Note: the PDK is modified. The flow below ran on IHP SG13G2 with a modified .lib file, in which the cells' delays, pin capacitances and power were randomly rescaled. The results are therefore not those of the original IHP SG13G2. The other PDK files (.lef, .gds, wire RC) are unchanged.

`src/rtl/wormhole_output_arbiter.sv`:
```
// Per-output-port wormhole arbiter: round-robin among head flits, packet lock
// from head to tail, and downstream credit gating of every transfer.
module wormhole_output_arbiter #(
    parameter int N_IN       = 4,
    parameter int CREDIT_MAX = 4,
    parameter int CW         = 3
) (
    input  logic            clk,
    input  logic            rst_n,
    input  logic            en,
    input  logic [N_IN-1:0] req,
    input  logic [N_IN-1:0] head,
    input  logic [N_IN-1:0] tail,
    input  logic            credit_in,
    output logic [N_IN-1:0] gnt,
    output logic            xfer,
    output logic            locked,
    output logic [1:0]      owner,
    output logic [CW-1:0]   credit,
    output logic            credit_err
);

    typedef enum logic [0:0] {IDLE = 1'b0, LOCKED = 1'b1} state_t;

    state_t          state_r, state_nxt_s;
    logic [1:0]      owner_r, owner_nxt_s;
    logic [1:0]      rr_ptr_r, rr_ptr_nxt_s;
    logic [CW-1:0]   credit_r;
    logic            credit_err_r;
    logic [N_IN-1:0] eligible_s;
    logic [N_IN-1:0] gnt_s;
    logic            can_send_s;
    logic            found_s;
    logic [1:0]      winner_s;
    logic [1:0]      idx_s;
    logic            xfer_s;

    assign eligible_s = req & head;
    assign can_send_s = en & (credit_r != {CW{1'b0}});

    // Round-robin search: first eligible head flit at or after rr_ptr.
    always_comb begin
        found_s  = 1'b0;
        winner_s = 2'd0;
        idx_s    = 2'd0;
        for (int k = 0; k < N_IN; k++) begin
            idx_s = 2'((int'(rr_ptr_r) + k) % N_IN);
            if (!found_s && eligible_s[idx_s]) begin
                found_s  = 1'b1;
                winner_s = idx_s;
            end else begin
                found_s  = found_s;
            end
        end
    end

    // Zero-latency grant; a locked port only ever serves its owner.
    always_comb begin
        gnt_s = {N_IN{1'b0}};
        if (rst_n && can_send_s) begin
            if (state_r == LOCKED) begin
                gnt_s[owner_r] = req[owner_r];
            end else if (found_s) begin
                gnt_s[winner_s] = 1'b1;
            end else begin
                gnt_s = {N_IN{1'b0}};
            end
        end else begin
            gnt_s = {N_IN{1'b0}};
        end
    end

    assign xfer_s = |gnt_s;

    // Lock and pointer next-state; only a transfer can move either.
    always_comb begin
        state_nxt_s  = state_r;
        owner_nxt_s  = owner_r;
        rr_ptr_nxt_s = rr_ptr_r;
        case (state_r)
            IDLE: begin
                if (xfer_s && tail[winner_s]) begin
                    rr_ptr_nxt_s = 2'((int'(winner_s) + 1) % N_IN);
                end else if (xfer_s) begin
                    state_nxt_s = LOCKED;
                    owner_nxt_s = winner_s;
                end else begin
                    state_nxt_s = IDLE;
                end
            end
            LOCKED: begin
                if (xfer_s && tail[owner_r]) begin
                    state_nxt_s  = IDLE;
                    rr_ptr_nxt_s = 2'((int'(owner_r) + 1) % N_IN);
                end else begin
                    state_nxt_s = LOCKED;
                end
            end
            default: begin
                state_nxt_s = IDLE;
            end
        endcase
    end

    // Arbitration state registers.
    always_ff @(posedge clk or negedge rst_n) begin
        if (!rst_n) begin
            state_r  <= IDLE;
            owner_r  <= 2'd0;
            rr_ptr_r <= 2'd0;
        end else begin
            state_r  <= state_nxt_s;
            owner_r  <= owner_nxt_s;
            rr_ptr_r <= rr_ptr_nxt_s;
        end
    end

    // Downstream credit counter; a return at full credit is a protocol error.
    always_ff @(posedge clk or negedge rst_n) begin
        if (!rst_n) begin
            credit_r     <= CW'(CREDIT_MAX);
            credit_err_r <= 1'b0;
        end else begin
            case ({credit_in, xfer_s})
                2'b10: begin
                    if (credit_r == CW'(CREDIT_MAX)) begin
                        credit_err_r <= 1'b1;
                    end else begin
                        credit_r <= credit_r + CW'(1);
                    end
                end
                2'b01:   credit_r <= credit_r - CW'(1);
                default: credit_r <= credit_r;
            endcase
        end
    end

    assign gnt        = gnt_s;
    assign xfer       = xfer_s;
    assign locked     = (state_r == LOCKED);
    assign owner      = owner_r;
    assign credit     = credit_r;
    assign credit_err = credit_err_r;

endmodule

```
`config.mk`:
```
export PLATFORM = ihp-sg13g2
export DESIGN_NAME = wormhole_output_arbiter
export DESIGN_NICKNAME = d
export VERILOG_FILES = /design/src/rtl/wormhole_output_arbiter.sv
export SDC_FILE = /design/constraint.sdc
export NUM_CORES = 1
export LEC_CHECK = 0
export BUFFER_PORTS_ARGS = -buffer_cell sg13g2_buf_2
export CAP_MARGIN = 15
export CELL_PAD_IN_SITES_DETAIL_PLACEMENT = 1
export CELL_PAD_IN_SITES_GLOBAL_PLACEMENT = 1
export CORE_AREA = 18 18 81 84
export CTS_BUF_LIST = sg13g2_buf_16
export CTS_CLUSTER_DIAMETER = 60
export DETAILED_ROUTE_END_ITERATION = 8
export DIE_AREA = 0 0 99 102
export LIB_FILES = /design/modified/sg13g2_stdcell_typ_1p20V_25C.lib
export PLACE_DENSITY = 0.76
export RECOVER_POWER = 25
export SETUP_SLACK_MARGIN = 0.2
export SLEW_MARGIN = 20
export SYNTH_ARGS = -nofsm -noshare
export SYNTH_HDL_FRONTEND = slang
export SYNTH_SLANG_ARGS = --single-unit
export TNS_END_PERCENT = 1
```
`constraint.sdc`:
```
create_clock -name clk -period 2.15 [get_ports clk]
set_input_delay 0.3225 -clock clk [delete_from_list [all_inputs] [get_ports clk]]
set_output_delay 0.3225 -clock clk [all_outputs]
set_load 0.01 [all_outputs]
```
`ihp-sg13g2_excerpts/config.mk`:
```
# Some lines of ihp-sg13g2/config.mk
# The design's config.mk overrides what is set with ?=.
export DONT_USE_CELLS += \
sg13g2_lgcp_1 \
sg13g2_sighold \
sg13g2_slgcp_1 \
sg13g2_dfrbp_2
export CORE_MARGIN ?= 17.5
export PLACE_DENSITY ?= 0.65
export MIN_ROUTING_LAYER    ?= Metal2
export MAX_ROUTING_LAYER    ?= Metal5
```
`ihp-sg13g2_excerpts/tech.lef`:
```
# Some lines of ihp-sg13g2/lef/sg13g2_tech.lef
LAYER Metal2
  TYPE ROUTING ;
  DIRECTION VERTICAL ;
  PITCH 0.48 ;
  WIDTH 0.20 ;
END Metal2
LAYER Metal3
  TYPE ROUTING ;
  DIRECTION HORIZONTAL ;
  PITCH 0.42 ;
  WIDTH 0.20 ;
END Metal3
LAYER Metal4
  TYPE ROUTING ;
  DIRECTION VERTICAL ;
  PITCH 0.48 ;
  WIDTH 0.20 ;
END Metal4
LAYER Metal5
  TYPE ROUTING ;
  DIRECTION HORIZONTAL ;
  PITCH 0.42 ;
  WIDTH 0.20 ;
END Metal5
# Some lines of ihp-sg13g2/lef/sg13g2_stdcell.lef
SITE CoreSite
  CLASS CORE ;
  SIZE 0.48 BY 3.78 ;
END CoreSite
```
`ihp-sg13g2_excerpts/setRC.tcl`:
```
# Some lines of ihp-sg13g2/setRC.tcl
# Resistance in kohm and capacitance in pF, per um of wire. Final timing uses extracted values instead.
set_layer_rc -layer Metal2 -resistance 2.53519E-03 -capacitance 1.69121E-04
set_layer_rc -layer Metal3 -resistance 1.54329E-03 -capacitance 1.82832E-04
set_layer_rc -layer Metal4 -resistance 6.31424E-04 -capacitance 1.66454E-04
set_layer_rc -layer Metal5 -resistance 6.84051E-04 -capacitance 8.57431E-05
set_wire_rc -signal -resistance 2.07259E-03 -capacitance 1.73072E-04
set_wire_rc -clock -resistance 2.48603E-03 -capacitance 1.44812E-04
```
`ihp-sg13g2_excerpts/modified/cells.lib`:
```
/* modified .lib: these are not the original PDK's values */
/* An excerpt, not the whole library; the values are the modified ones that the flow read. It holds,
   for a selection of cell families, the type with the most total area after synthesis of the first
   run. Some cells of the worst setup path after layout of the first run are included. Delay tables
   are given for some arcs of that path, cut to the rows and columns near its slews and loads. The
   other tables are samples, cut to their first index points. Other cells, attributes and tables are
   omitted. */
/* /design/modified/sg13g2_stdcell_typ_1p20V_25C.lib (modified) */
library (sg13g2_stdcell_typ_1p20V_25C) {
  delay_model : table_lookup;
  capacitive_load_unit (1,pf);
  leakage_power_unit : "1pW";
  time_unit : "1ns";
  voltage_unit : "1V";
  nom_voltage : 1.2;
  power_lut_template (POWER_7x7ds1) {
    variable_1 : input_transition_time;
    variable_2 : total_output_net_capacitance;
  }
  lu_table_template (TIMING_DELAY_7x7ds1) {
    variable_1 : input_net_transition;
    variable_2 : total_output_net_capacitance;
  }
  power_lut_template (passive_POWER_7x1ds1) {
    variable_1 : input_transition_time;
  }
  cell (sg13g2_a21oi_1) {
    area : 9.072;
    cell_leakage_power : 338.852;
    pin (Y) {
      direction : "output";
      function : "!((A1*A2)+B1)";
      timing () {
        related_pin : "A1";
        timing_sense : negative_unate;
        timing_type : combinational;
        cell_fall (TIMING_DELAY_7x7ds1) {
          index_1 ("0.0186, 0.0966, 0.174");
          index_2 ("0.001, 0.0234, 0.039");
          values ( \
            "0.0331692, 0.112793, 0.166575", \
            "0.0576514, 0.148081, 0.202348", \
            "0.0729677, 0.179118, 0.236405" \
          );
        }
      }
      internal_power () {
        related_pin : "B1";
        rise_power (POWER_7x7ds1) {
          index_1 ("0.0186, 0.0966");
          index_2 ("0.001, 0.0234, 0.039");
          values ( \
            "0.00213864, 0.00256534, 0.00252598", \
            "0.00208195, 0.00232801, 0.00237381" \
          );
        }
      }
    }
    pin (A1) {
      direction : "input";
      capacitance : 0.00424963;
    }
    pin (A2) {
      direction : "input";
      capacitance : 0.00429978;
    }
    pin (B1) {
      direction : "input";
      capacitance : 0.00405839;
    }
  }
  cell (sg13g2_and2_1) {
    area : 9.072;
    cell_leakage_power : 290.357;
    pin (X) {
      direction : "output";
      function : "(A*B)";
    }
    pin (A) {
      direction : "input";
      capacitance : 0.00330533;
    }
    pin (B) {
      direction : "input";
      capacitance : 0.00329696;
    }
  }
  cell (sg13g2_and4_1) {
    area : 14.5152;
    pin (X) {
      direction : "output";
      function : "(A*B*C*D)";
      timing () {
        related_pin : "D";
        timing_sense : positive_unate;
        timing_type : combinational;
        cell_fall (TIMING_DELAY_7x7ds1) {
          index_1 ("0.0186, 0.0966, 0.174");
          index_2 ("0.001, 0.0234");
          values ( \
            "0.0490834, 0.0879255", \
            "0.0750282, 0.11419", \
            "0.0933524, 0.133457" \
          );
        }
      }
    }
    pin (A) {
      direction : "input";
      capacitance : 0.0030807;
    }
    pin (B) {
      direction : "input";
      capacitance : 0.00324453;
    }
    pin (C) {
      direction : "input";
      capacitance : 0.00323855;
    }
    pin (D) {
      direction : "input";
      capacitance : 0.00324889;
    }
  }
  cell (sg13g2_buf_2) {
    area : 9.072;
    pin (X) {
      direction : "output";
      function : "A";
      timing () {
        related_pin : "A";
        timing_sense : positive_unate;
        timing_type : combinational;
        cell_fall (TIMING_DELAY_7x7ds1) {
          index_1 ("0.0186, 0.0966");
          index_2 ("0.001, 0.0468, 0.078");
          values ( \
            "0.0378496, 0.0759922, 0.0977777", \
            "0.0603438, 0.0992924, 0.121131" \
          );
        }
      }
    }
    pin (A) {
      direction : "input";
      capacitance : 0.00293357;
    }
  }
  cell (sg13g2_buf_8) {
    area : 23.5872;
    cell_leakage_power : 976.693;
    pin (X) {
      direction : "output";
      function : "A";
    }
    pin (A) {
      direction : "input";
      capacitance : 0.00959367;
    }
  }
  cell (sg13g2_dfrbpq_1) {
    area : 48.9888;
    cell_leakage_power : 1056.77;
    pin (Q) {
      direction : "output";
      function : "IQ";
      timing () {
        related_pin : "CLK";
        timing_sense : non_unate;
        timing_type : rising_edge;
        cell_rise (TIMING_DELAY_7x7ds1) {
          index_1 ("0.0186, 0.0966, 0.174");
          index_2 ("0.001, 0.0234");
          values ( \
            "0.131302, 0.186107", \
            "0.162862, 0.21815", \
            "0.184424, 0.23961" \
          );
        }
      }
    }
    pin (CLK) {
      direction : "input";
      capacitance : 0.00329592;
      internal_power () {
        rise_power (passive_POWER_7x1ds1) {
          index_1 ("0.0186, 0.0966, 0.174");
          values ( \
            "0.00684902, 0.00660951, 0.00662588" \
          );
        }
      }
    }
    pin (D) {
      direction : "input";
      capacitance : 0.00168935;
    }
    pin (RESET_B) {
      direction : "input";
      capacitance : 0.00605313;
    }
    ff (IQ,IQN) {
      clear : "RESET_B'";
      clocked_on : "CLK";
      next_state : "D";
    }
  }
  cell (sg13g2_inv_1) {
    area : 5.4432;
    cell_leakage_power : 186.489;
    pin (Y) {
      direction : "output";
      function : "!(A)";
      timing () {
        related_pin : "A";
        timing_sense : negative_unate;
        timing_type : combinational;
        cell_rise (TIMING_DELAY_7x7ds1) {
          index_1 ("0.0186, 0.0966");
          index_2 ("0.001, 0.0234");
          values ( \
            "0.0205647, 0.0848969", \
            "0.0398334, 0.127379" \
          );
        }
      }
    }
    pin (A) {
      direction : "input";
      capacitance : 0.00395708;
    }
  }
  cell (sg13g2_mux4_1) {
    area : 38.1024;
    cell_leakage_power : 613.767;
    pin (X) {
      direction : "output";
      function : "(A0*(!S0*!S1))+(A1*(S0*!S1))+(A2*(!S0*S1))+(A3*(S0*S1))";
      timing () {
        related_pin : "A0";
        timing_sense : positive_unate;
        timing_type : combinational;
        cell_rise (TIMING_DELAY_7x7ds1) {
          index_1 ("0.0186, 0.0966, 0.174");
          index_2 ("0.001, 0.0234");
          values ( \
            "0.141618, 0.22369", \
            "0.175559, 0.257771", \
            "0.203943, 0.287131" \
          );
        }
      }
      internal_power () {
        related_pin : "S1";
        rise_power (POWER_7x7ds1) {
          index_1 ("0.0186, 0.0966");
          index_2 ("0.001, 0.0234");
          values ( \
            "0.0075852, 0.00789038", \
            "0.00788447, 0.00825412" \
          );
        }
      }
    }
    pin (A0) {
      direction : "input";
      capacitance : 0.00339453;
    }
    pin (A1) {
      direction : "input";
      capacitance : 0.00336688;
    }
    pin (A2) {
      direction : "input";
      capacitance : 0.00339288;
    }
    pin (A3) {
      direction : "input";
      capacitance : 0.00346823;
    }
    pin (S0) {
      direction : "input";
      capacitance : 0.0100635;
    }
    pin (S1) {
      direction : "input";
      capacitance : 0.00612202;
    }
  }
  cell (sg13g2_nand2_1) {
    area : 7.2576;
    cell_leakage_power : 181.178;
    pin (Y) {
      direction : "output";
      function : "!(A*B)";
    }
    pin (A) {
      direction : "input";
      capacitance : 0.00305909;
    }
    pin (B) {
      direction : "input";
      capacitance : 0.00315681;
    }
  }
  cell (sg13g2_nand3_1) {
    area : 9.072;
    pin (Y) {
      direction : "output";
      function : "!(A*B*C)";
      timing () {
        related_pin : "B";
        timing_sense : negative_unate;
        timing_type : combinational;
        cell_fall (TIMING_DELAY_7x7ds1) {
          index_1 ("0.0186, 0.0966, 0.174");
          index_2 ("0.001, 0.0234, 0.039");
          values ( \
            "0.0453176, 0.160347, 0.239397", \
            "0.0674058, 0.189605, 0.269055", \
            "0.0819714, 0.216419, 0.297256" \
          );
        }
      }
    }
    pin (A) {
      direction : "input";
      capacitance : 0.00305256;
    }
    pin (B) {
      direction : "input";
      capacitance : 0.00319006;
    }
    pin (C) {
      direction : "input";
      capacitance : 0.00315792;
    }
  }
  cell (sg13g2_nor3_1) {
    area : 9.072;
    cell_leakage_power : 222.497;
    pin (Y) {
      direction : "output";
      function : "!(A+B+C)";
      timing () {
        related_pin : "A";
        timing_sense : negative_unate;
        timing_type : combinational;
        cell_rise (TIMING_DELAY_7x7ds1) {
          index_1 ("0.0186, 0.0966");
          index_2 ("0.001, 0.0234, 0.039");
          values ( \
            "0.0475953, 0.170873, 0.255528", \
            "0.0634508, 0.18785, 0.27277" \
          );
        }
      }
    }
    pin (A) {
      direction : "input";
      capacitance : 0.00373362;
    }
    pin (B) {
      direction : "input";
      capacitance : 0.0037476;
    }
    pin (C) {
      direction : "input";
      capacitance : 0.00359446;
    }
  }
  cell (sg13g2_o21ai_1) {
    area : 9.072;
    cell_leakage_power : 324.198;
    pin (Y) {
      direction : "output";
      function : "!((A1+A2)*B1)";
      timing () {
        related_pin : "A1";
        timing_sense : negative_unate;
        timing_type : combinational;
        cell_rise (TIMING_DELAY_7x7ds1) {
          index_1 ("0.0186, 0.0966, 0.174");
          index_2 ("0.0234, 0.039");
          values ( \
            "0.266116, 0.393871", \
            "0.304678, 0.43277", \
            "0.33768, 0.466241" \
          );
        }
      }
    }
    pin (A1) {
      direction : "input";
      capacitance : 0.0032704;
    }
    pin (A2) {
      direction : "input";
      capacitance : 0.00324038;
    }
    pin (B1) {
      direction : "input";
      capacitance : 0.00311334;
    }
  }
  cell (sg13g2_or2_1) {
    area : 9.072;
    cell_leakage_power : 167.747;
    pin (X) {
      direction : "output";
      function : "(A+B)";
    }
    pin (A) {
      direction : "input";
      capacitance : 0.00241938;
    }
    pin (B) {
      direction : "input";
      capacitance : 0.00225118;
    }
  }
  cell (sg13g2_or3_2) {
    area : 14.5152;
    pin (X) {
      direction : "output";
      function : "(A+B+C)";
      timing () {
        related_pin : "B";
        timing_sense : positive_unate;
        timing_type : combinational;
        cell_rise (TIMING_DELAY_7x7ds1) {
          index_1 ("0.0186, 0.0966");
          index_2 ("0.001, 0.0468, 0.078");
          values ( \
            "0.061603, 0.124046, 0.161635", \
            "0.0981449, 0.161352, 0.198962" \
          );
        }
      }
    }
    pin (A) {
      direction : "input";
      capacitance : 0.00253398;
    }
    pin (B) {
      direction : "input";
      capacitance : 0.00247111;
    }
    pin (C) {
      direction : "input";
      capacitance : 0.00234878;
    }
  }
  cell (sg13g2_xor2_1) {
    area : 14.5152;
    cell_leakage_power : 404.749;
    pin (X) {
      direction : "output";
      function : "(A^B)";
      timing () {
        related_pin : "A";
        timing_sense : non_unate;
        timing_type : combinational;
        cell_rise (TIMING_DELAY_7x7ds1) {
          index_1 ("0.0186, 0.0966");
          index_2 ("0.001, 0.0234");
          values ( \
            "0.0440446, 0.143", \
            "0.0655047, 0.167825" \
          );
        }
      }
    }
    pin (A) {
      direction : "input";
      capacitance : 0.00718159;
    }
    pin (B) {
      direction : "input";
      capacitance : 0.00641951;
    }
  }
}
```
Results with the modified .lib:
# Yosys cells after proc, flatten, opt, wreduce, memory -nomap -nowiden
# Cells that the tools add are included.
dict set report totals {
  rom_bits 0
  latch_bits 0
  elab_cells 87
  in_bits 16
  reg_bits 9
  memories 0
  out_inout_bits 12
  ram_bits 0
}
dict set report op_classes {
  eq_ne 6
  reduce_logical 18
  div 0
  n_mux 38
  n_lt_le_gt_ge 8
  shift 0
  multipliers 0
  n_bitwise 5
  add_sub_neg 7
}
# op n
set ops {}
lappend ops {{2-bit by 3-bit < comparator with 1-bit output, second input constant} 6}
lappend ops {{1-bit 2-to-1 mux} 16}
lappend ops {{1-bit binary-select mux with 2-bit select} 7}
lappend ops {{2-bit 2-to-1 mux} 6}
lappend ops {{4-bit 2-to-1 mux} 3}
lappend ops {{4-bit bitwise AND} 2}
lappend ops {{1-bit logical AND} 8}
lappend ops {{2-bit by 1-bit adder with 2-bit output, second input constant} 3}
lappend ops {{3-bit case mux with 2 select lines} 1}
lappend ops {{2-bit AND reduction} 3}
lappend ops {{2-bit adder, second input constant} 2}
lappend ops {{1-bit demux with 2-bit select} 2}
lappend ops {{2-bit by 1-bit >= comparator with 1-bit output, second input constant} 2}
lappend ops {{2-bit inequality test, second input constant} 2}
lappend ops {{2-bit case mux with 2 select lines} 1}
lappend ops {{4-bit OR reduction} 1}
lappend ops {{3-bit by 1-bit adder with 3-bit output, second input constant} 1}
lappend ops {{3-bit equality test, second input constant} 1}
lappend ops {{1-bit zero test} 3}
lappend ops {{3-bit 2-to-1 mux} 1}
lappend ops {{3-bit AND reduction} 1}
lappend ops {{3-bit nonzero test} 1}
lappend ops {{3-bit by 1-bit subtractor with 3-bit output, second input constant} 1}
lappend ops {{2-bit by 1-bit equality test with 1-bit output, second input constant} 1}
lappend ops {{6 further kinds} 7}

# Longest topological paths before layout
# Gate-level depths: netlist of the first run.
dict set report depth {
  ltp_word 24
  mapped_depth 7
}

# Least setup slack after synthesis of the first run
# No wires, ideal clock.
dict set report synth_path {
  path_type {input to register}
  start {input port head[1]}
  end {register rr_ptr_r[1]}
  path_slack_ns 0.857
  arrival_time_ns 1.190
  required_ns 2.047
  setup_time_ns 0.103
  path_stages 6
  cell_sequence {and2_2 -> a22oi_1 -> nor3_2 -> mux2_1 -> a221oi_1 -> mux2_1}
}
dict set report synth_between {
  elab_chain_cells 24
  elab_cells_between_ends 42
}
# item line_no
set synth_lines {}
lappend synth_lines {{start, declared} 12} ;# input logic [N_IN-1:0] head,
lappend synth_lines {{4-bit bitwise AND (*)} 38} ;# assign eligible_s = req & head;
lappend synth_lines {{1-bit binary-select mux with 2-bit select} 48} ;# if (!found_s && eligible_s[idx_s]) begin
lappend synth_lines {{1-bit 2-to-1 mux (not written as such)} 48}
lappend synth_lines {{1-bit 2-to-1 mux} 48}
lappend synth_lines {{1-bit zero test} 48}
lappend synth_lines {{1-bit logical AND} 48}
lappend synth_lines {{1-bit 2-to-1 mux} 48}
lappend synth_lines {{1-bit zero test} 48}
lappend synth_lines {{[... 8 more ...]} -}
lappend synth_lines {{1-bit demux with 2-bit select} 64} ;# gnt_s[winner_s] = 1'b1;
lappend synth_lines {{4-bit 2-to-1 mux} 63} ;# end else if (found_s) begin
lappend synth_lines {{4-bit 2-to-1 mux} 61} ;# if (state_r == LOCKED) begin
lappend synth_lines {{4-bit 2-to-1 mux} 60} ;# if (rst_n && can_send_s) begin
lappend synth_lines {{4-bit OR reduction} 73} ;# assign xfer_s = |gnt_s;
lappend synth_lines {{1-bit logical AND, on equally long branches} {82, 92}}
lappend synth_lines {{2-bit inequality test (no line) or 2-bit by 1-bit inequality test with 1-bit output (tied branches)} -}
lappend synth_lines {{2-bit AND reduction (no line)} -}
lappend synth_lines {{end signal, assigned} 114} ;# rr_ptr_r <= rr_ptr_nxt_s;
lappend synth_lines {{end, declared} 27} ;# logic [1:0] rr_ptr_r, rr_ptr_nxt_s;
# Mark *: on every way between the ends. The rest lies on a longest branch, timed or not. The select of a mux whose other input is x is not followed.
# A chain may end at the register's enable or synchronous reset.

# Worst setup path after layout of the first run
dict set report layout_path {
  start {input port req[0]}
  end {output port gnt[2]}
}
dict set report layout_between {
  elab_chain_cells 20
  elab_cells_between_ends 34
}
# item line_no
set layout_lines {}
lappend layout_lines {{start, declared} 11} ;# input logic [N_IN-1:0] req,
lappend layout_lines {{4-bit bitwise AND} 38}
lappend layout_lines {{1-bit binary-select mux with 2-bit select} 48}
lappend layout_lines {{1-bit 2-to-1 mux (not written as such)} 48}
lappend layout_lines {{1-bit 2-to-1 mux} 48}
lappend layout_lines {{1-bit zero test} 48}
lappend layout_lines {{1-bit logical AND} 48}
lappend layout_lines {{1-bit 2-to-1 mux} 48}
lappend layout_lines {{1-bit zero test} 48}
lappend layout_lines {{[... 4 more ...]} -}
lappend layout_lines {{2-bit 2-to-1 mux} 48}
lappend layout_lines {{2-bit by 3-bit < comparator with 1-bit output (not written as such) or 2-bit by 1-bit >= comparator with 1-bit output (tied branches)} 64}
lappend layout_lines {{1-bit logical AND (not written as such)} 64}
lappend layout_lines {{1-bit 2-to-1 mux (not written as such)} 64}
lappend layout_lines {{1-bit demux with 2-bit select} 64}
lappend layout_lines {{4-bit 2-to-1 mux} 63}
lappend layout_lines {{4-bit 2-to-1 mux (*)} 61}
lappend layout_lines {{4-bit 2-to-1 mux (*)} 60}
lappend layout_lines {{end, declared} 15} ;# output logic [N_IN-1:0] gnt,
# Marks and branches as above.

# The excerpt's cells in the synthesized netlist of the first run
# cell_type n area_um2
set synth_cell_usage {}
lappend synth_cell_usage {dfrbpq_1 9 440.9}
lappend synth_cell_usage {mux4_1 3 114.3}
lappend synth_cell_usage {a21oi_1 10 90.7}
lappend synth_cell_usage {nand2_1 9 65.3}
lappend synth_cell_usage {o21ai_1 5 45.4}
lappend synth_cell_usage {inv_1 8 43.5}
lappend synth_cell_usage {xor2_1 3 43.5}
lappend synth_cell_usage {and2_1 3 27.2}
lappend synth_cell_usage {nor3_1 3 27.2}
lappend synth_cell_usage {buf_8 1 23.6}
lappend synth_cell_usage {nand3_1 2 18.1}
lappend synth_cell_usage {or2_1 2 18.1}
lappend synth_cell_usage {and4_1 1 14.5}
lappend synth_cell_usage {or3_2 1 14.5}
lappend synth_cell_usage {buf_2 1 9.1}
lappend synth_cell_usage {{other types (16)} 37 455.3}
lappend synth_cell_usage {total 98 1451.4}

# Worst setup path after layout of the first run, arc by arc
# Extracted parasitics: loads include the wires, and delays are computed at the effective capacitance, not at the whole load.
dict set report layout_path_start {
  path_type {input to output}
  port_arrival_ns 0.3225
}
# cell_type pins edges wire_delay_in_ns in_slew_ns fanout load_cap_pF cell_delay_ns
set layout_path_arcs {}
lappend layout_path_arcs {buf_2 {A to X} {rise to rise} 0.0000 0.0001 6 0.0311 0.0574}
lappend layout_path_arcs {nand3_1 {B to Y} {rise to fall} 0.0005 0.0446 2 0.0106 0.1028}
lappend layout_path_arcs {and4_1 {D to X} {fall to fall} 0.0001 0.0986 1 0.0037 0.0802}
lappend layout_path_arcs {o21ai_1 {A1 to Y} {fall to rise} 0.0000 0.0175 5 0.0295 0.3152}
lappend layout_path_arcs {buf_1 {A to X} {rise to rise} 0.0003 0.3732 5 0.0257 0.1334}
lappend layout_path_arcs {or3_2 {B to X} {rise to rise} 0.0002 0.0700 1 0.0062 0.0928}
lappend layout_path_arcs {a21oi_1 {A1 to Y} {rise to fall} 0.0000 0.0300 1 0.0046 0.0498}
lappend layout_path_arcs {buf_2 {A to X} {fall to fall} 0.0000 0.0443 1 0.0120 0.0544}
dict set report layout_capture {
  arrival_time_ns 1.2101
  required_ns 1.8275
  path_slack_ns 0.6174
}

Results with the modified .lib:
==> results of run 1 <==
## flip-flops by register name, summed over array words and instances (netlist names)
signal / count
credit: 3
owner: 2
rr_ptr_r: 2
credit_err: 1
locked: 1
## synthesized netlist by cell type, types with 2 or more instances
master and instances:
nor2_1 3, inv_1 8, nand3b_1 3, or2_1 2, a21oi_1 10, dfrbpq_1 9
o21ai_1 5, nand2_1 9, and2_1 3, nor3_1 3, nand4_1 4, mux4_1 3
a21o_1 5, nor2b_1 2, mux2_1 6, nand2b_1 2, a22oi_1 4, nand3_1 2
xor2_1 3
## final cells by class
| cell class | count | share of cell area (%) |
|---|---|---|
| clock buffers | 3 | 7.426 |
| clock inverters | 1 | 0.2970 |
| inverters | 8 | 2.376 |
| multi-input cells | 78 | 50.59 |
| flip-flops and latches | 9 | 24.06 |
| repair buffers | 32 | 15.25 |
## cell families after synthesis
kind of cell              synth area share, %
AOI/OAI and AO/OA                       17.74
xor gates and xnor gates                4.000
DFF                                     30.38
buffers and inverters                   5.751
muxes                                   15.38
and+or+nand+nor                         26.75
## critical path: cells and delay by family
kind                   cells  cell delay, ns
buffers and inverters      3            0.24
AND/OR/NAND/NOR            3            0.27
AO/OA/AOI/OAI              2            0.37
## power groups by stage
stage               clock (uW)  sequential [uW]  combinational, uW
global route               257              288                429
floorplan                    0              269                275
CTS                        250              279                389
finish                     246              276                386
global placement             0              277                381
detailed placement           0              280                388
## final timing paths
check                                     endpoint  cells past startpoint
setup / recovery                            gnt[2]                      8
setup reg to reg              owner[0]$_DFFE_PN0P_                      6
hold / removal              credit_err$_DFFE_PN0P_                      1
hold reg to reg             credit_err$_DFFE_PN0P_                      1
max in group asynchronous  rr_ptr_r[0]$_DFFE_PN0P_                      2
min in group asynchronous     owner[1]$_DFFE_PN0P_                      1
## per-stage QoR
step	util (%)	total power (uW)	hold slack, ns	instances
2_1_floorplan	-	544.3	0.2448	98
3_3_place_gp	42.22	658.2	0.2313	127
3_5_place_dp	42.22	667.7	0.2473	127
4_1_cts	45.75	918.1	0.2503	131
5_1_grt	45.70	974.2	0.2605	131
6_report	45.70	908.1	0.2496	131
## metal layers
layer	up-vias	wire, um	global-route usage, %
Metal5	-	0	0
Metal2	341	2153	13.78
Metal4	0	12	0
Metal3	4	1150	6.169
Metal1	433	-	-
==> run_results.csv, run 1 <==
group,metric,value,unit
route,drt_iter0_markers,50,
final_layout,final_cell_mix,"buf_2, a21oi_1, inv_1, nand2_1, dfrbpq_1",
timing,hold_viol_final,0,
run,drv_cap,0,
clock_network,htree_levels,1,
logic_synthesis,synth_flop_cell,"dfrbpq_1",
placed_design,io_buffers,27,
final_layout,multi_input_area,927.2,um^2
timing,fin_crit_sh,71.28,%
critical_path,crit_path_end_kind,"primary output",
critical_path,worstPathMaxFanout,6,
worst_hold_path,hp-class,"reg -> reg",
timing,layout_min_cycle_time,1.533,ns
timing,slew_violations,0,
power,switching_share,36.93,%
final_layout,diodes,0,
logic_synthesis,ys_ff_latch,9,
route,wl_per_cell,25.31,um
critical_path,crit_chain,"buf_2 -> nand3_1 -> and4_1 -> o21ai_1 -> buf_1 -> or3_2 -> a21oi_1 -> buf_2",
logic_synthesis,synth_top_area_share,30.38,%
timing,setup_ws,0.6174,ns
critical_path,crit_start,"req[0]",
placed_design,pre_cts_ws,0.5695,ns
worst_hold_path,worstHoldStart,"credit_err$_DFFE_PN0P_",
timing,timing.slew.headroom,85.11,%
clock_network,clock_path_buffers,2,
timing,finalSetupViolations,0,
critical_path,critPathSlowestCell,"o21ai_1",
critical_path,critPathKind,"in -> out",
power,p_seq_share,30.4,%
final_layout,drive_gt1_share,25.95,%
global_routing,grt_use_total,4.787,%
floorplanning,rows,17,
clock_network,cts-root-buf,"buf_16",
clock_network,clock_sinks,9,
critical_path,worstPathRequired,1.83,ns
critical_path,critPathMostFrequentCell,"buf_2",
logic_synthesis,ys_seq_area_share,30.38,%
route,dr.pass1.iters,5,
power,p_int,572.5,uW
floorplanning,die_x,99,um
logic_synthesis,ys_top_cells_by_area,"dfrbpq_1, mux4_1, mux2_1",
power,cellPowerDensity,495.5,nW/um^2
power,p_comb_share,42.5,%
status,run_status,"finished clean",
timing,worst_slew_pin_slew,0.3732,ns
final_layout,fin_nets,148,
placed_design,place_congestion,0.5110,
floorplanning,fp.dieH,102,um
logic_synthesis,postSynthAreaPerCell,14.81,um^2
timing,drv_fanout,0,
logic_synthesis,synth_nets,114,
final_layout,fillCellCount,298,
final_layout,final_common_cell,"buf_2",
route,vias_per_cell,5.939,
clock_network,cts_setup_buffers,0,
power,clkPwrFrac,27.1,%
critical_path,r2r_start,"rr_ptr_r[1]$_DFFE_PN0P_",
route,via_count,778,
placed_design,hpwl,2.804,mm
clock_network,clkSlewWorstSetupHoldPaths,0.01,ns
power,leakagePower,0.2089,uW
logic_synthesis,synth_top_area_cell,"dfrbpq_1",
logic_synthesis,synth_cells,98,
floorplanning,ios,28,
final_layout,final_area,1833,um^2
global_routing,grt_first_pass_wirelength,5.450,mm
logic_synthesis,mappedNetlistArea,1452,um^2
floorplanning,core_area,4010,um^2
timing,setup_tns,0,ns
power,vdd_drop_max,0.002091,V
clock_network,clock_latency,0.07,ns
clock_network,cts-resized-gates,0,
global_routing,grt_pass1_vias,851,
global_routing,grt_max_degree,9,
final_layout,areaGrowthSynthToFinish,26.25,%
timing,rsz0062_at_grt,"no",
placed_design,placed_cell_area,1693,um^2
route,wirelength,3.316,mm
floorplanning,start_util,36.20,%
clock_network,cts_tree,"built",
floorplanning,dieArea,10100,um^2
route,drt.antenna.violating_nets,0,
clock_network,ctsHoldBuffers,0,
critical_path,crit_arrival,1.21,ns
route,drc,0,
timing,skew,0.0005014,ns
power,p_sw,335.3,uW
logic_synthesis,ys_types,31,
global_routing,gr-total-overflow,0,
logic_synthesis,synth_warnings,1,
critical_path,startpoint_type,"input port",
floorplanning,nWellTaps,0,
critical_path,slowest_delay,0.32,ns
final_layout,register_area,440.9,um^2
timing,fmax,0.6525,GHz
clock_network,numCtsBuffers,3,
global_routing,antenna_found_initial,0,
critical_path,ff2ff_setup_slack,0.75,ns
Note: power is estimated with default switching activity, not from simulation.
==> run 2, diff against run 1 <==
--- a/config.mk
+++ b/config.mk
@@ -5,17 +5,18 @@
 export SDC_FILE = /design/constraint.sdc
 export NUM_CORES = 1
 export LEC_CHECK = 0
+export ABC_AREA = 1
 export BUFFER_PORTS_ARGS = -buffer_cell sg13g2_buf_2
 export CAP_MARGIN = 15
 export CELL_PAD_IN_SITES_DETAIL_PLACEMENT = 1
 export CELL_PAD_IN_SITES_GLOBAL_PLACEMENT = 1
-export CORE_AREA = 18 18 81 84
+export CORE_MARGIN = 18
+export CORE_UTILIZATION = 36
 export CTS_BUF_LIST = sg13g2_buf_16
 export CTS_CLUSTER_DIAMETER = 60
 export DETAILED_ROUTE_END_ITERATION = 8
-export DIE_AREA = 0 0 99 102
 export LIB_FILES = /design/modified/sg13g2_stdcell_typ_1p20V_25C.lib
-export PLACE_DENSITY = 0.76
+export PLACE_DENSITY = 0.77
 export RECOVER_POWER = 25
 export SETUP_SLACK_MARGIN = 0.2
 export SLEW_MARGIN = 20
==> constraint.sdc (replaced) <==
create_clock -name clk -period 1.3 [get_ports clk]
set_input_delay 0.195 -clock clk [delete_from_list [all_inputs] [get_ports clk]]
set_output_delay 0.195 -clock clk [all_outputs]
set_load 0.01 [all_outputs]
Results with the modified .lib:
==> run_results.csv, run 2 <==
group,metric,value,unit
logic_synthesis,ys_types,25,
logic_synthesis,synth_top_area_cell,"dfrbpq_1",
clock_network,numCtsBuffers,3,
final_layout,diodes,0,
critical_path,worstPathRequired,1.27,ns
logic_synthesis,synth_flop_cell,"dfrbpq_1",
placed_design,hpwl,3.667,mm
final_layout,areaGrowthSynthToFinish,46.29,%
final_layout,fillCellCount,388,
status,run_status,"finished with violations",
timing,drv_fanout,0,
timing,fmax,0.7527,GHz
floorplanning,fp.dieH,107.8,um
timing,layout_min_cycle_time,1.328,ns
clock_network,htree_levels,1,
floorplanning,start_util,38.18,%
route,wl_per_cell,23.15,um
final_layout,drive_gt1_share,43.93,%
power,clkPwrFrac,13.3,%
final_layout,fin_nets,256,
power,p_int,1530,uW
critical_path,critPathSlowestCell,"dfrbpq_2",
placed_design,pre_cts_ws,0.004920,ns
placed_design,placed_cell_area,2110,um^2
timing,setup_ws,-0.02847,ns
critical_path,worstPathMaxFanout,4,
logic_synthesis,mappedNetlistArea,1858,um^2
final_layout,final_cell_count_no_fill,239,
route,wirelength,5.533,mm
global_routing,gr-total-overflow,0,
final_layout,final_common_cell,"buf_2",
worst_hold_path,hp-class,"reg -> reg",
timing,timing.slew.headroom,93.86,%
timing,slew_violations,0,
power,p_comb_share,71.9,%
floorplanning,die_x,107.8,um
clock_network,cts-root-buf,"buf_16",
clock_network,clock_latency,0.07,ns
route,vias_per_cell,5.515,
logic_synthesis,synth_common_cells,"nor2_1, nand2_1, nor2_2",
timing,skew,0.0007950,ns
timing,fin_crit_sh,102.2,%
placed_design,place_congestion,0.5480,
placed_design,io_buffers,27,
route,dr.pass1.iters,4,
logic_synthesis,synth_top_area_share,23.73,%
critical_path,critical_path.top_delay_family,"buffers and inverters",
power,cellPowerDensity,1159,nW/um^2
run,drv_cap,0,
logic_synthesis,synth.most_common_cell,"nor2_1",
final_layout,final_area,2718,um^2
critical_path,crit_arrival,1.30,ns
timing,finalSetupViolations,1,
critical_path,critPathMostFrequentCell,"buf_1",
status,violations,"negative setup slack",
placed_design,dp_cells,197,
critical_path,crit_path_end_kind,"register",
global_routing,grt_first_pass_wirelength,8.460,mm
power,p_seq_share,14.9,%
final_layout,final_cell_mix,"buf_2, nor2_2, buf_1",
timing,rsz0062_at_grt,"yes",
clock_network,clock_path_buffers,2,
floorplanning,ios,28,
logic_synthesis,ys_seq_area_share,23.73,%
global_routing,antenna_found_initial,0,
power,p_sw,1619,uW
route,drt_iter0_markers,81,
global_routing,grt_max_degree,9,
timing,hold_viol_final,0,
power,switching_share,51.40,%
floorplanning,nWellTaps,0,
critical_path,crit_chain,"xor2_1 -> buf_2 -> buf_2 -> buf_2 -> buf_2 -> buf_2 -> nor4_2 -> nor2_2 -> buf_1 -> buf_1 -> buf_1 -> buf_2 -> buf_1 -> buf_1 -> buf_1 -> buf_2 -> buf_1 -> buf_1 -> buf_1 -> buf_2 -> a21oi_2",
final_layout,register_area,444.5,um^2
power,finalPower,3149,uW
route,drc,0,
floorplanning,rows,18,
timing,worst_slew_pin_slew,0.1539,ns
clock_network,clock_sinks,9,
global_routing,grt_pass1_vias,1369,
logic_synthesis,postSynthAreaPerCell,11.19,um^2
power,leakagePower,0.2029,uW
logic_synthesis,ys_top_cells_by_area,"dfrbpq_1, nor2_1, nor2_2",
final_layout,largest_register_ffs,3,
floorplanning,core_area,4866,um^2
power,vdd_drop_max,0.009182,V
floorplanning,dieArea,11630,um^2
logic_synthesis,synth_warnings,1,
critical_path,critPathKind,"reg -> reg",
logic_synthesis,synth_cells,166,
logic_synthesis,ys_ff_latch,9,
critical_path,path_buf_inv,17,
route,drt.antenna.violating_nets,0,
route,via_count,1318,
global_routing,grt_use_total,6.503,%
final_layout,multi_input_area,1408,um^2
clock_network,cts_tree,"built",
critical_path,startpoint_type,"register",
critical_path,slowest_delay,0.17,ns
clock_network,clkSlewWorstSetupHoldPaths,0.01,ns
logic_synthesis,synth_nets,182,
## run 2: cell types whose count changed after synthesis, sizes merged, moves of 5 or more
cell,previous run,this run
a21o,5,0
mux2,6,0
nand2,10,24
nor3,4,14
nor2b,3,18
inv,8,13
nor2,3,56
nand3,2,8
o21ai,5,0
a21oi,10,5
## run 2: power by group through the flow
stage	logic [uW]	registers, uW	clock network [uW]
after floorplan	1160	451	0
after global placement	1450	481	0
after detailed placement	1500	487	0
after CTS	1960	470	422
after global routing	2500	478	435
final	2260	468	418
## run 2: per-stage QoR
stage,setup TNS (ns),hold slack [ns],util [%]
final,-0.02847,0.2379,55.85
after global routing,-0.5163,0.2512,55.85
after CTS,0,0.2411,53.65
after detailed placement,0,0.2345,43.36
after global placement,0,0.2309,43.36
after floorplan,0,0.2282,-
## run 2: per-layer routing
metal	part of all wire (%)	global-route usage, %	vias to the layer above	wire (um)
Metal1	-	-	674	-
Metal2	60	18.00	605	3293
Metal3	37	9.111	39	2067
Metal4	3.1	0	0	172
Metal5	0	0	-	0
## run 2: cells by family (layout without fill, tap and decap cells)
family | count (synthesis) | after routing | share of synthesized area, %
and+or+nand+nor | 132 | 132 | 62.70
buffers and inverters | 15 | 88 | 7.422
DFF | 9 | 9 | 23.73
AOI/OAI and AO/OA | 6 | 6 | 3.025
xor gates and xnor gates | 4 | 4 | 3.125
## run 2: final timing paths
path,startpoint,endpoint,slack (ns),cells past startpoint
setup / recovery,rr_ptr_r[0]$_DFFE_PN0P_,owner[1]$_DFFE_PN0P_,-0.03,21
hold / removal,credit_err$_DFFE_PN0P_,credit_err$_DFFE_PN0P_,0.24,1
setup reg to reg,rr_ptr_r[0]$_DFFE_PN0P_,owner[1]$_DFFE_PN0P_,-0.03,21
hold reg to reg,credit_err$_DFFE_PN0P_,credit_err$_DFFE_PN0P_,0.24,1
max in group asynchronous,rst_n,credit_err$_DFFE_PN0P_,0.83,2
min in group asynchronous,rst_n,credit[2]$_DFFE_PN1P_,0.28,1
## run 2: repair_timing
item / CTS / global route
setup buffers: 31 / 7
hold buffers: 0 / 0
setup endpoints to repair: 14 / 14
gates resized for setup: 21 / 17
pin swaps: 11 / 9
hold endpoints to repair: 0 / 0
## run 2: final cells by class
cell class                      count  area share [%]
Clock buffer                        3           5.007
Clock inverter                      1          0.2003
Timing Repair Buffer               71           23.43
Multi-Input combinational cell    142           51.80
Sequential cell                     9           16.36
Inverter                           13           3.204
==> run 3, diff against run 2 <==
--- a/config.mk
+++ b/config.mk
@@ -5,7 +5,6 @@
 export SDC_FILE = /design/constraint.sdc
 export NUM_CORES = 1
 export LEC_CHECK = 0
-export ABC_AREA = 1
 export BUFFER_PORTS_ARGS = -buffer_cell sg13g2_buf_2
 export CAP_MARGIN = 15
 export CELL_PAD_IN_SITES_DETAIL_PLACEMENT = 1
==> constraint.sdc (replaced) <==
create_clock -name clk -period 1.3 [get_ports clk]
set_input_delay 0.13 -clock clk [delete_from_list [all_inputs] [get_ports clk]]
set_output_delay 0.13 -clock clk [all_outputs]
set_load 0.01 [all_outputs]
Results with the modified .lib:
==> run_results.csv, run 3 (synthesized netlist as in run 1, its figures left out) <==
group,metric,value,unit
status,run_status,"finished clean",
power,p_sw,593.8,uW
critical_path,crit_path_end_kind,"register",
global_routing,grt_use_total,5.361,%
route,wl_metal4,18,um
floorplanning,core_area,3803,um^2
floorplanning,fp.dieH,99.50,um
critical_path,worstPathMaxFanout,6,
global_routing,gr-total-overflow,0,
power,clkPwrFrac,25.9,%
clock_network,numCtsBuffers,3,
route,via_count,862,
route,drt.antenna.violating_nets,0,
route,wl_per_cell,25.68,um
global_routing,grt_pass1_vias,866,
timing,layout_min_cycle_time,1.081,ns
timing,drv_fanout,0,
timing,skew,0.0002292,ns
clock_network,clock_latency,0.07,ns
final_layout,drive_gt1_share,30.56,%
placed_design,io_buffers,27,
floorplanning,start_util,38.17,%
final_layout,post-route-util,51.62,%
critical_path,worstPathRequired,1.27,ns
critical_path,r2r_start,"rr_ptr_r[1]$_DFFE_PN0P_",
timing,setup_tns,0,ns
placed_design,hpwl,2.916,mm
timing,fin_crit_sh,83.12,%
clock_network,cts-root-buf,"buf_16",
power,finalPower,1588,uW
floorplanning,die_x,99.50,um
clock_network,htree_levels,1,
critical_path,startpoint_type,"register",
critical_path,reg2reg_depth,7,
critical_path,path_buf_inv,1,
route,wl_metal2,2.353,mm
clock_network,cts_tree,"built",
critical_path,crit_arrival,1.05,ns
route,drt_iter0_markers,31,
placed_design,place_congestion,0.5041,
final_layout,diodes,0,
clock_network,clock_sinks,9,
power,switching_share,37.38,%
floorplanning,nWellTaps,0,
timing,finalSetupViolations,0,
power,vdd_drop_max,0.003832,V
power,p_int,994.5,uW
route,drc,0,
critical_path,cp_num_cells,7,
route,route.metal3.wl,1.326,mm
critical_path,critical_path.top_delay_family,"multiplexers",
power,cellPowerDensity,809.1,nW/um^2
global_routing,antenna_found_initial,0,
floorplanning,dieArea,9900,um^2
final_layout,final_cell_mix,"buf_2, buf_1, a21oi_1",
placed_design,placed_cell_area,1716,um^2
final_layout,final_common_cell,"buf_2",
final_layout,final_area,1963,um^2
critical_path,crit_chain,"nand3_1 -> and4_1 -> o21ai_1 -> buf_2 -> mux4_1 -> nor2_2 -> mux2_1",
timing,hold_slack,0.2549,ns
clock_network,ctsHoldBuffers,0,
clock_network,clock_path_buffers,2,
run,drv_cap,0,
global_routing,grt_first_pass_wirelength,5.637,mm
final_layout,largest_register_ffs,3,
critical_path,ff2ff_setup_slack,0.22,ns
final_layout,areaGrowthSynthToFinish,35.25,%
route,vias_per_cell,5.986,
clock_network,clkSlewWorstSetupHoldPaths,0.01,ns
route,wirelength,3.698,mm
critical_path,critPathKind,"reg -> reg",
floorplanning,ios,28,
power,p_seq_share,30.4,%
final_layout,fin_nets,161,
global_routing,grt_max_degree,9,
floorplanning,rows,16,
timing,slew_violations,0,
route,dr.pass1.iters,4,
timing,hold_viol_final,0,
timing,timing.slew.headroom,92.96,%
timing,worst_slew_pin_slew,0.1766,ns
critical_path,slowest_delay,0.24,ns
power,p_comb_share,43.7,%
critical_path,crit_start,"rr_ptr_r[1]$_DFFE_PN0P_",
final_layout,fillCellCount,280,
critical_path,critPathSlowestCell,"mux4_1",
timing,rsz0062_at_grt,"yes",
timing,fmax,0.9254,GHz
worst_hold_path,hp-class,"in -> async",
power,leakagePower,0.1783,uW
run 3: cell count changes in the layout (fill, tap and decap cells not counted), moves of 5 or more:
cell     before  now
a21o_1        0    5
nand2_1      17    9
nand3_1       8    2
nor2b_2      12    1
o21ai_1       0    5
nor3_1        9    3
a21oi_1       4   10
nand2_2       7    1
buf_1        31   14
buf_2        36   30
mux2_1        0    6
nor2_1       25    1
nor2_2       31    2
run 3: per-layer routing:
metal	track usage [%]	share of wire, %
Metal5	0	0
Metal2	15.97	64
Metal3	6.677	36
Metal4	0	0.49
run 3: cell type report:
| type | instances | area (um^2) | share of cell area [%] |
|---|---|---|---|
| sequential | 9 | 446.3 | 22.74 |
| multi-input combinational | 78 | 934.4 | 47.60 |
| clock buffer | 3 | 136.1 | 6.932 |
| timing repair buffer | 45 | 397.4 | 20.24 |
| inverter | 8 | 43.55 | 2.218 |
| clock inverter | 1 | 5.443 | 0.2773 |
run 3: repair_timing:
| item | in CTS | in global routing |
|---|---|---|
| setup buffers | 1 | 9 |
| hold endpoints to repair | 0 | 0 |
| pin swaps | 1 | 7 |
| endpoints found under the setup margin | 4 | 10 |
| gates resized for setup | 2 | 5 |
run 3: per-stage QoR:
stage | setup slack, ns | std cells
after global placement | 0.1142 | 130
after detailed placement | 0.1043 | 130
after CTS | 0.1814 | 135
after floorplan | 0.1901 | 98
after global routing | 0.1539 | 144
final | 0.2194 | 144
run 3: power groups by stage:
stage	combinational (uW)	clock [uW]	sequential, uW
5_1_grt	767	428	505
3_3_place_gp	619	0	478
3_5_place_dp	635	0	482
2_1_floorplan	455	0	447
4_1_cts	643	417	481
6_report	694	412	482
run 3: final timing paths:
path | end
setup / recovery | owner[0]$_DFFE_PN0P_
hold / removal | credit[0]$_DFFE_PN0P_
setup reg to reg | owner[0]$_DFFE_PN0P_
hold reg to reg | credit_err$_DFFE_PN0P_
max in group asynchronous | rr_ptr_r[0]$_DFFE_PN0P_
min in group clk | credit_err$_DFFE_PN0P_
run 3: worst reg2reg max path: cells and delay by family, from the launching register on:
kind	cells	stage delay, ns
muxes	2	0.40
and+or+nand+nor	3	0.23
DFF	1	0.18
AOI/OAI and AO/OA	1	0.09
buffers and inverters	1	0.08
